## src/rtl/calorie_stream_ctrl.sv

```systemverilog
// Streaming group-sum controller: accumulates records into per-group sums,
// keeps a sorted top-3 set and reports the largest sum and the top-3 total.
//
// state  | meaning
// -------+------------------------------------------------------------
// IDLE   | after reset; waits for start, no records accepted
// ACCUM  | accepting records, summing the current group
// INSERT | one cycle: rank the finished group sum into top1..top3
// FINAL  | one cycle: latch out_max and saturated top-3 total
// DONE   | results held; start begins a new run
module calorie_stream_ctrl #(
    parameter int W  = 32,
    parameter int OW = 64
) (
    input  logic          clk,
    input  logic          rst_n,
    input  logic          start,
    input  logic          in_valid,
    output logic          in_ready,
    input  logic [W-1:0]  in_data,
    input  logic          in_sep,
    input  logic          in_eof,
    output logic          busy,
    output logic          done,
    output logic [OW-1:0] out_max,
    output logic [OW-1:0] out_top3,
    output logic          overflow
);

    typedef enum logic [2:0] {
        S_IDLE,
        S_ACCUM,
        S_INSERT,
        S_FINAL,
        S_DONE
    } state_t;

    state_t        state_q, state_d;
    logic [OW-1:0] sum_q, sum_d;
    logic [OW-1:0] top1_q, top1_d;
    logic [OW-1:0] top2_q, top2_d;
    logic [OW-1:0] top3_q, top3_d;
    logic [OW-1:0] out_max_q, out_max_d;
    logic [OW-1:0] out_top3_q, out_top3_d;
    logic          overflow_q, overflow_d;
    logic          eof_pend_q, eof_pend_d;
    logic          in_ready_q, in_ready_d;
    logic          busy_q, busy_d;
    logic          done_q, done_d;

    logic          xfer;
    logic          sum_nz;
    logic [OW:0]   sum_ext;
    logic [OW+1:0] top_total;
    logic          top_sat;

    assign xfer      = in_valid && in_ready_q;
    assign sum_nz    = (sum_q != '0);
    assign sum_ext   = {1'b0, sum_q} + {1'b0, OW'(in_data)};
    assign top_total = {2'b00, top1_q} + {2'b00, top2_q} + {2'b00, top3_q};
    assign top_sat   = (top_total[OW+1:OW] != 2'b00);

    always_comb begin
        state_d    = state_q;
        sum_d      = sum_q;
        top1_d     = top1_q;
        top2_d     = top2_q;
        top3_d     = top3_q;
        out_max_d  = out_max_q;
        out_top3_d = out_top3_q;
        overflow_d = overflow_q;
        eof_pend_d = eof_pend_q;

        case (state_q)
            S_IDLE, S_DONE: begin
                if (start) begin
                    state_d    = S_ACCUM;
                    sum_d      = '0;
                    top1_d     = '0;
                    top2_d     = '0;
                    top3_d     = '0;
                    out_max_d  = '0;
                    out_top3_d = '0;
                    overflow_d = 1'b0;
                    eof_pend_d = 1'b0;
                end
            end
            S_ACCUM: begin
                if (xfer) begin
                    // eof wins over sep when both are flagged
                    if (in_eof) begin
                        eof_pend_d = 1'b1;
                        state_d    = sum_nz ? S_INSERT : S_FINAL;
                    end else if (in_sep) begin
                        if (sum_nz) begin
                            state_d = S_INSERT;
                        end
                    end else if (sum_ext[OW]) begin
                        sum_d      = '1;
                        overflow_d = 1'b1;
                    end else begin
                        sum_d = sum_ext[OW-1:0];
                    end
                end
            end
            S_INSERT: begin
                // strict compares: an equal sum lands below its twin
                if (sum_q > top1_q) begin
                    top3_d = top2_q;
                    top2_d = top1_q;
                    top1_d = sum_q;
                end else if (sum_q > top2_q) begin
                    top3_d = top2_q;
                    top2_d = sum_q;
                end else if (sum_q > top3_q) begin
                    top3_d = sum_q;
                end
                sum_d   = '0;
                state_d = eof_pend_q ? S_FINAL : S_ACCUM;
            end
            S_FINAL: begin
                out_max_d = top1_q;
                if (top_sat) begin
                    out_top3_d = '1;
                    overflow_d = 1'b1;
                end else begin
                    out_top3_d = top_total[OW-1:0];
                end
                state_d = S_DONE;
            end
            default: begin
                state_d = S_IDLE;
            end
        endcase

        in_ready_d = (state_d == S_ACCUM);
        busy_d     = (state_d == S_ACCUM) || (state_d == S_INSERT) || (state_d == S_FINAL);
        // done trails entry into DONE by one cycle and drops on restart
        done_d     = (state_q == S_DONE) && !start;
    end

    always_ff @(posedge clk) begin
        if (!rst_n) begin
            state_q    <= S_IDLE;
            sum_q      <= '0;
            top1_q     <= '0;
            top2_q     <= '0;
            top3_q     <= '0;
            out_max_q  <= '0;
            out_top3_q <= '0;
            overflow_q <= 1'b0;
            eof_pend_q <= 1'b0;
            in_ready_q <= 1'b0;
            busy_q     <= 1'b0;
            done_q     <= 1'b0;
        end else begin
            state_q    <= state_d;
            sum_q      <= sum_d;
            top1_q     <= top1_d;
            top2_q     <= top2_d;
            top3_q     <= top3_d;
            out_max_q  <= out_max_d;
            out_top3_q <= out_top3_d;
            overflow_q <= overflow_d;
            eof_pend_q <= eof_pend_d;
            in_ready_q <= in_ready_d;
            busy_q     <= busy_d;
            done_q     <= done_d;
        end
    end

    assign in_ready = in_ready_q;
    assign busy     = busy_q;
    assign done     = done_q;
    assign out_max  = out_max_q;
    assign out_top3 = out_top3_q;
    assign overflow = overflow_q;

endmodule
```

## config.mk

```make
export PLATFORM = asap7
export DESIGN_NAME = calorie_stream_ctrl
export DESIGN_NICKNAME = d
export VERILOG_FILES = /design/src/rtl/calorie_stream_ctrl.sv
export SDC_FILE = /design/constraint.sdc
export NUM_CORES = 2
export LEC_CHECK = 0
export BUFFER_PORTS_ARGS = -buffer_cell BUFx2_ASAP7_75t_R
export CORE_AREA = 1 1 44 44.2
export CORNER = WC
export DETAILED_ROUTE_END_ITERATION = 16
export DIE_AREA = 0 0 45 45.2
export PLACE_DENSITY = 0.42
export SETUP_SLACK_MARGIN = 20.0
export SLEW_MARGIN = 20
export SYNTH_ARGS = -nofsm -noshare
export SYNTH_HDL_FRONTEND = slang
export SYNTH_SLANG_ARGS = --single-unit
```

## constraint.sdc

```tcl
# times in ps, capacitances in fF
create_clock -name clk -period 1270 [get_ports clk]
set_input_delay 63.5 -clock clk [delete_from_list [all_inputs] [get_ports clk]]
set_output_delay 63.5 -clock clk [all_outputs]
set_load 3 [all_outputs]
```

==> run_results.csv, run 1 <==
group,metric,value,unit
layout,fin_cells,4151,
cts,numCtsBuffers,29,
detailed_routing,drc,0,
pwr,power_density,1870,mW/mm^2
floorplanning,io_pins,170,
global_route,grt_pass1_wl,21100,um
logic_synthesis,synth_cell_types,42,
cts,cts-root-buf,"BUFx16f",
sta,drv_slew,0,
logic_synthesis,synth_ff_type,"DFFHQNx1",
logic_synthesis,synth-seq-area-share,24.9,%
floorplanning,start_util,25.0,%
cts,clkTransAtPathRegs,20,ps
outcome,status,"finished, final reports clean",
cts,cts_setup_buffers,0,
cts,clk_path_buf_depth,3,
pwr,finalPower,0.897,mW
detailed_routing,m3_length,7560,um
floorplanning,dieArea,0.00203,sq mm
cts,h-tree-depth,1,
logic_synthesis,syn_inst,3827,
worst_setup_path,cp-end-kind,"register",
placed_design,gp_congestion,0.575,
sta,setup_slack,138,ps
worst_setup_path,worstPathMaxFanout,31,
logic_synthesis,synthArstFlopShare,0,%
placed_design,port_buffers,169,
detailed_routing,num_vias,35100,
sta,fmax,884,MHz
detailed_routing,routed_via_density,8.46,
global_route,grtUsageTotal,8.63,%
floorplanning,std_cell_rows,159,
logic_synthesis,ys_ff_latch,392,
pwr,irDropWorstVdd,0.00142,V
sta,hold_viol,0,
layout,finalNetCount,3836,
placed_design,placed_cells,4086,
sta,tns,0,ps
placed_design,dp_hpwl,11500,um
placed_design,dp_slack,137,ps
detailed_routing,wire_per_inst,3.68,um
sta,setup-violations-final,0,
detailed_routing,wl,15300,um
worst_setup_path,cp-start-kind,"register",
sta,max_slew_margin,19.2,%
logic_synthesis,avgSynthCellArea,0.120,sq um
worst_setup_path,cp_data_arrival_time,1229,ps
layout,syn_to_final_growth,4.24,%
detailed_routing,m4_length,984,um
detailed_routing,drtIter0Drc,747,
sta,period_minus_slack,1132,ps
logic_synthesis,yosysWarnings,1,
cts,clk_latency,126,ps
layout,fin_util,26.0,%
sta,rsz0062_at_grt,"no",
detailed_routing,detail-route-antenna-nets,0,
global_route,grt_pass1_vias,30300,
pwr,power.leakage,6780,nW
worst_setup_path,rrSetupSlack,138,ps
sta,worstMarginPinSlew,258,ps
floorplanning,floorplan.die.width,45,um
floorplanning,die_h,45.2,um
worst_setup_path,critPathKind,"register to register",
sta,fin_crit_sh,89.1,%
worst_setup_path,critPathRequiredTime,1368,ps
detailed_routing,dr.pass1.iters,4,
global_route,grt_overflow,0,
detailed_routing,wl_m2,6460,um
logic_synthesis,syn_area,460,sq um
min_path,hp-class,"input pin to register",
sta,fin_skew,14.5,ps
flow_run,cap_viol_max_count,0,
layout,antenna_cells,0,
cts,cts_tree,"done",
cts,cts_sinks,392,
layout,drive_gt1_share,38.0,%
floorplanning,core_area,0.00184,sq mm
global_route,grt_max_degree,86,
logic_synthesis,syn_nets,3931,
[state kept, by name (all words and copies together), names as in the netlist]
signal      flops
in_ready        1
out_max        64
overflow        1
out_top3       64
top2_q         64
top1_q         64
eof_pend_q      1
done            1
top3_q         64
sum_q          64
busy            1
state_q         3
[through the flow]
step / hold slack [ps] / instance area, sq um
after floorplan: 74.1 / 460
after global placement: 77.0 / 461
after detailed placement: 78.2 / 461
after CTS: 3.04 / 477
after global routing: 8.73 / 479
final: 15.7 / 479
[worst max-delay path, stage by stage, from the launching register on]
cell      delay (ps)
DFFHQNx1         102
INVx1             57
FAx1             155
XNOR2x2           84
OR3x1             51
OA211x2           57
OA211x2           61
OA211x2           63
OR3x1             50
AND3x1            45
OA31x2            52
OA21x2            67
INVx3             71
BUFx6f            70
OA21x2            57
AO21x1            24
[area by class of cell]
cell class	count	area (sq um)
timing repair buffer	245	20.7
clock buffer	46	15.0
fill	8390	1360
multi-input combinational	2583	296
sequential	392	114
tap	398	11.6
clock inverter	6	0.787
inverter	481	21.2
[layout by cell type, fill, tap and decap left out, types with 158 or more instances in the layout]
cell type  count
XNOR2x2      184
AND2x2       207
INVx1        471
AO32x1       158
OA21x2       251
DFFHQNx1     392
NAND2x1      322
BUFx2        216
AO21x1       192
[per-layer routing]
layer / GRT usage [%] / vias up
M1: - / 12800
M2: 20.8 / 20600
M3: 18.0 / 1609
M4: 1.78 / 182
M5: 1.09 / 2
M6: 0 / 0
M7: 0 / -
[path summary, 6_finish.rpt]
path / start / endpoint / cells after the start
setup / recovery: top1_q[5] / out_top3[8] / 15
setup reg to reg: top1_q[5] / out_top3[8] / 15
hold / removal: in_eof / eof_pend_q / 3
hold reg to reg: out_top3[9] / out_top3[9] / 1
[cells in the mapped netlist, drive strengths merged (21+ instances only)]
| master | count | area [sq um] |
|---|---|---|
| AND2 | 208 | 18.3 |
| AND3 | 68 | 5.95 |
| AND4 | 66 | 6.74 |
| AND5 | 21 | 2.45 |
| AO21 | 193 | 16.9 |
| AO22 | 44 | 5.77 |
| AO221 | 109 | 15.9 |
| AO32 | 158 | 18.4 |
| AOI21 | 42 | 4.90 |
| AOI22 | 29 | 4.23 |
| BUF | 371 | 28.7 |
| DFFHQN | 392 | 114 |
| FA | 66 | 13.5 |
| INV | 481 | 21.2 |
| MAJ | 142 | 18.6 |
| NAND2 | 322 | 28.2 |
| NOR2 | 98 | 8.57 |
| OA21 | 251 | 25.6 |
| OA211 | 56 | 6.53 |
| OAI21 | 72 | 8.40 |
| OAI22 | 70 | 10.2 |
| OR2 | 142 | 12.4 |
| OR3 | 37 | 3.24 |
| OR4 | 38 | 3.88 |
| XNOR2 | 184 | 29.5 |
| XOR2 | 108 | 17.3 |
[where the power goes]
group / switching (mW) / leakage [nW] / internal (mW)
Sequential: 0.00653 / 984 / 0.292
Combinational: 0.155 / 5460 / 0.110
Clock: 0.120 / 337 / 0.206
Total: 0.282 / 6780 / 0.608
[kinds of logic (layout without fill, tap and decap cells)]
kind of cell	count (synthesis)	after routing	synth area share [%]
simple gates	1016	1016	20.0
fa+ha+maj	208	208	6.98
compound gates	1067	1067	27.2
buf+inv	852	778	10.8
flops	392	392	24.9
xor+xnor	292	292	10.2
[what timing repair did]
action / CTS / global route
endpoints found under the hold margin: 1 / 0
hold buffers: 1 / 0
gates resized for setup: 0 / 0
No activity file was read; power rests on OpenSTA's default activity.
==> run 2: changes to the inputs <==
CORE_AREA = 1 1 37.4 52.1   (was 1 1 44 44.2)
DIE_AREA = 0 0 38.4 53.1   (was 0 0 45 45.2)
PLACE_DENSITY = 0.41   (was 0.42)
==> run 2 against run 1 <==
Wire length increased by 4.2%. Register-to-register slack got worse by 18 ps. Clock power shrank 2%. Die area grew 0.25%. Count of clock-buffer cells in the layout decreased by 4. Core utilization grew 0.17 points. Via count rose by 0.74%. Cell count grew 2.6%. Largest cell class unchanged.
==> run_results.csv, run 2 (synthesis results as in run 1) <==
group,metric,value,unit
outcome,status,"finished, final reports clean",
cts,h-tree-depth,1,
cts,cts_tree,"done",
cts,clkTransAtPathRegs,22,ps
pwr,irDropWorstVdd,0.00120,V
layout,regArea,114,sq um
sta,rsz0062_at_grt,"no",
pwr,switchingPower,0.282,mW
floorplanning,floorplan.die.width,38.4,um
detailed_routing,wire_per_inst,3.74,um
layout,syn_to_final_growth,5.03,%
floorplanning,io_pins,170,
sta,period_minus_slack,1150,ps
pwr,power_frac_seq,33.8,%
detailed_routing,wl_m2,6100,um
placed_design,placed_cells,4203,
detailed_routing,dr.pass1.iters,4,
global_route,m4_usage,1.24,%
worst_setup_path,crit_family,"compound AO/OA/AOI/OAI gates",
pwr,power.leakage,6810,nW
layout,finalNetCount,3872,
placed_design,placed_area,466,sq um
layout,antenna_cells,0,
sta,worstMarginPinSlew,241,ps
pwr,p_sw_share,31.9,%
detailed_routing,m3_length,8730,um
layout,layout_commonest_cell,"INVx1",
cts,clk_latency,124,ps
pwr,intPower,0.596,mW
min_path,hp-class,"input pin to register",
cts,cts_sinks,392,
detailed_routing,drtIter0Drc,680,
sta,fin_skew,16.6,ps
placed_design,gp_congestion,0.605,
worst_setup_path,cp-end-kind,"register",
sta,hold_viol,0,
cts,numCtsBuffers,26,
detailed_routing,wl,15900,um
sta,fin_crit_sh,90.5,%
layout,multi_input_area,296,sq um
placed_design,dp_hpwl,12100,um
worst_setup_path,max_stage_delay,159,ps
global_route,grt.busiest_layer,"M3",
detailed_routing,drc,0,
worst_setup_path,path_cells,"INVx1 -> FAx1 -> XNOR2x2 -> OR3x1 -> OA211x2 -> OA211x2 -> OA211x2 -> OR3x1 -> AND3x1 -> OA31x2 -> OA21x2 -> INVx3 -> BUFx5 -> OA21x2 -> AO21x1",
sta,drv_slew,0,
pwr,power.share.clock,36.1,%
sta,setup_slack,120,ps
worst_setup_path,worstPathMaxFanout,26,
floorplanning,dieArea,0.00204,sq mm
global_route,grt_use_m2,19.4,%
floorplanning,die_h,53.1,um
layout,drive_gt1_share,38.6,%
sta,tns,0,ps
detailed_routing,detail-route-antenna-nets,0,
floorplanning,core_area,0.00184,sq mm
pwr,power_density,1830,mW/mm^2
worst_setup_path,cp_data_arrival_time,1243,ps
global_route,grt_use_m3,21.2,%
placed_design,port_buffers,169,
worst_setup_path,critPathRequiredTime,1363,ps
global_route,grt_pass1_wl,21900,um
global_route,grt_overflow,0,
placed_design,dp_slack,118,ps
detailed_routing,num_vias,35400,
layout,fin_util,26.2,%
worst_setup_path,critPathKind,"register to register",
global_route,grt_pass1_vias,30900,
pwr,combPwrFrac,30.1,%
worst_setup_path,path_common_cell,"OA211x2",
floorplanning,std_cell_rows,188,
worst_setup_path,cp_num_buf_inv,3,
layout,final_cell_area,483,sq um
sta,fmax,870,MHz
flow_run,cap_viol_max_count,0,
cts,clk_path_buf_depth,3,
sta,setup-violations-final,0,
sta,max_slew_margin,24.8,%
layout,fillers,8425,
global_route,grt_max_degree,81,
sta,hold_ws,16.9,ps
worst_setup_path,cp-start-kind,"register",
floorplanning,start_util,24.9,%
global_route,grtUsageTotal,9.00,%
detailed_routing,m4_length,834,um
layout,fin_cells,4258,
worst_setup_path,crit_slowest_cell,"FAx1",
cts,cts-root-buf,"BUFx16f",
detailed_routing,routed_via_density,8.31,
layout,most-common-layout-cells,"471 x INVx1, 392 x DFFHQNx1, 322 x NAND2x1",
pwr,finalPower,0.886,mW
[run 2: power groups by stage]
stage | combinational (mW) | sequential (mW) | clock, mW
2_1_floorplan | 0.219 | 0.304 | 0
3_3_place_gp | 0.264 | 0.309 | 0
3_5_place_dp | 0.264 | 0.309 | 0
4_1_cts | 0.265 | 0.299 | 0.325
5_1_grt | 0.278 | 0.299 | 0.333
6_report | 0.267 | 0.299 | 0.320
[run 2: path summary, 6_finish.rpt]
path                            cells past startpoint        start  slack (ps)      endpoint
worst max-delay path                               15    top1_q[5]         120  out_top3[21]
worst min-delay path                                3       in_eof          17    eof_pend_q
worst max register to register                     15    top1_q[5]         120  out_top3[21]
worst min register to register                      1  out_top3[9]          79   out_top3[9]
[run 2: layer usage]
metal	share of wire, %	vias to the layer above
M7	0	-
M4	5.2	138
M5	1.6	0
M6	0	0
M1	-	12800
M3	55	1519
M2	38	20900
[run 2: area by class of cell]
cell class,instances,area share [%]
Inverter,481,4.39
Clock inverter,5,0.139
Timing Repair Buffer,284,4.72
Clock buffer,42,3.01
Multi-Input combinational cell,2583,61.2
Tap cell,471,2.84
Sequential cell,392,23.7
[run 2: repair_timing]
item                                   CTS  global route
hold buffers                             0             1
setup buffers                            0             0
resized for setup                        0             0
endpoints found under the hold margin    0             1
[run 2: worst reg2reg max path, delay by kind of cell, from the launching register on]
family | cells | stage delay (ps)
and+or+nand+nor | 3 | 151
AOI/OAI and AO/OA | 7 | 394
DFF | 1 | 103
buffers and inverters | 3 | 229
xor gates and xnor gates | 1 | 85
adders and majority gates | 1 | 160
==> run 3: changes to the inputs <==
BUFFER_PORTS_ARGS = -buffer_cell BUFx4_ASAP7_75t_R   (was -buffer_cell BUFx2_ASAP7_75t_R)
RECOVER_POWER = 25   (was default)
==> run 3 against run 2 <==
Core utilization up 0.069 points. Sequential cell count unchanged. Cell count shrank 0.66%. Critical endpoint is now overflow. Largest cell class unchanged.
==> run_results.csv, run 3 (synthesis results as in run 1) <==
group,metric,value,unit
placed_design,dp_slack,146,ps
detailed_routing,num_vias,35200,
cts,cts_setup_buffers,0,
cts,clk_latency,123,ps
sta,worstMarginPinSlew,258,ps
global_route,grt_overflow,0,
flow_run,cap_viol_max_count,0,
global_route,grt_max_degree,73,
detailed_routing,routed_via_density,8.32,
placed_design,gp_congestion,0.616,
layout,most-common-layout-cells,"471 x INVx1, 392 x DFFHQNx1, 322 x NAND2x1",
global_route,grt_use_m2,19.3,%
outcome,status,"finished, final reports clean",
sta,fmax,893,MHz
sta,period_minus_slack,1119,ps
detailed_routing,detail-route-antenna-nets,0,
pwr,power_density,1810,mW/mm^2
layout,layout_commonest_cell,"INVx1",
layout,finalNetCount,3843,
floorplanning,floorplan.die.width,38.4,um
floorplanning,io_pins,170,
floorplanning,die_h,53.1,um
sta,setup-violations-final,0,
floorplanning,start_util,24.9,%
detailed_routing,dr.pass1.iters,4,
sta,rsz0062_at_grt,"no",
sta,max_slew_margin,19.4,%
detailed_routing,drtIter0Drc,843,
worst_setup_path,cp-start-kind,"register",
sta,hold_viol,0,
sta,drv_slew,0,
floorplanning,dieArea,0.00204,sq mm
placed_design,port_buffers,169,
cts,cts_tree,"done",
cts,cts_resized,0,
layout,syn_to_final_growth,5.31,%
layout,fillers,8459,
global_route,grtUsageTotal,9.01,%
global_route,grt.busiest_layer,"M3",
layout,antenna_cells,0,
worst_setup_path,worstPathMaxFanout,17,
cts,clk_path_buf_depth,3,
pwr,finalPower,0.877,mW
sta,fin_crit_sh,88.1,%
cts,cts-root-buf,"BUFx16f",
worst_setup_path,rrSetupSlack,151,ps
detailed_routing,drc,0,
min_path,hp-class,"input pin to register",
cts,ctsHoldBuffers,0,
global_route,grt_use_m3,21.1,%
cts,cts_sinks,392,
cts,h-tree-depth,1,
layout,fin_util,26.3,%
pwr,power.leakage,6990,nW
global_route,m4_usage,1.40,%
floorplanning,std_cell_rows,188,
floorplanning,core_area,0.00184,sq mm
global_route,grt_pass1_wl,21900,um
worst_setup_path,cp_data_arrival_time,1214,ps
worst_setup_path,critPathKind,"register to register",
detailed_routing,wl,16000,um
pwr,irDropWorstVdd,0.00108,V
sta,setup_slack,151,ps
placed_design,dp_hpwl,12300,um
detailed_routing,wire_per_inst,3.78,um
cts,numCtsBuffers,26,
sta,tns,0,ps
global_route,grt_pass1_vias,30900,
layout,drive_gt1_share,38.1,%
sta,fin_skew,13.9,ps
cts,clkTransAtPathRegs,21,ps
worst_setup_path,cp-end-kind,"register",
worst_setup_path,critPathRequiredTime,1364,ps
[run 3: cell count changes in the layout (fill, tap and decap cells not counted), sizes merged]
cell | before | now
INV | 485 | 487
BUF | 326 | 296
[run 3: final cells by class]
cell class / instances / area (sq um) / area share [%]
multi-input combinational: 2583 / 296 / 61.1
sequential: 392 / 114 / 23.6
timing repair buffer: 255 / 24.6 / 5.07
inverter: 481 / 21.2 / 4.38
clock buffer: 41 / 14.0 / 2.89
tap: 471 / 13.7 / 2.84
clock inverter: 7 / 0.758 / 0.157
[run 3: report_power, final]
group	switching [mW]	internal, mW	total [mW]
registers	0.00632	0.292	0.300
logic	0.156	0.103	0.265
clock network	0.118	0.194	0.312
[run 3: stage by stage]
stage | area, sq um | hold WS, ps | std cells
after floorplan | 460 | 74.1 | 3827
after global placement | 470 | 77.0 | 4182
after detailed placement | 470 | 77.8 | 4182
after CTS | 484 | 3.11 | 4230
after global routing | 484 | 12.5 | 4230
final | 484 | 19.3 | 4230
[run 3: layer usage]
metal  share of wire (%)  routed length, um
M7                     0                  0
M6                     0                  0
M5                   1.8                295
M4                   5.5                871
M3                    55               8730
M2                    38               6080
[run 3: path summary, 6_finish.rpt]
| check | from | cells after the start | to |
|---|---|---|---|
| max reg2reg | top1_q[15] | 15 | overflow |
| max | top1_q[15] | 15 | overflow |
| min reg2reg | out_top3[9] | 1 | out_top3[9] |
| min | start | 3 | done |
[run 3: worst max-delay path: stages, from the launching register on]
cell and delay, ps:
DFFHQNx1 105, INVx1 56, FAx1 165, XOR2x2 94
NAND2x1 30, OA21x2 49, OA211x2 68, OA211x2 59
OR3x1 55, AND3x1 48, OA31x2 50, OA21x2 66
INVx2 50, BUFx3 65, AO22x1 60, AO32x1 38
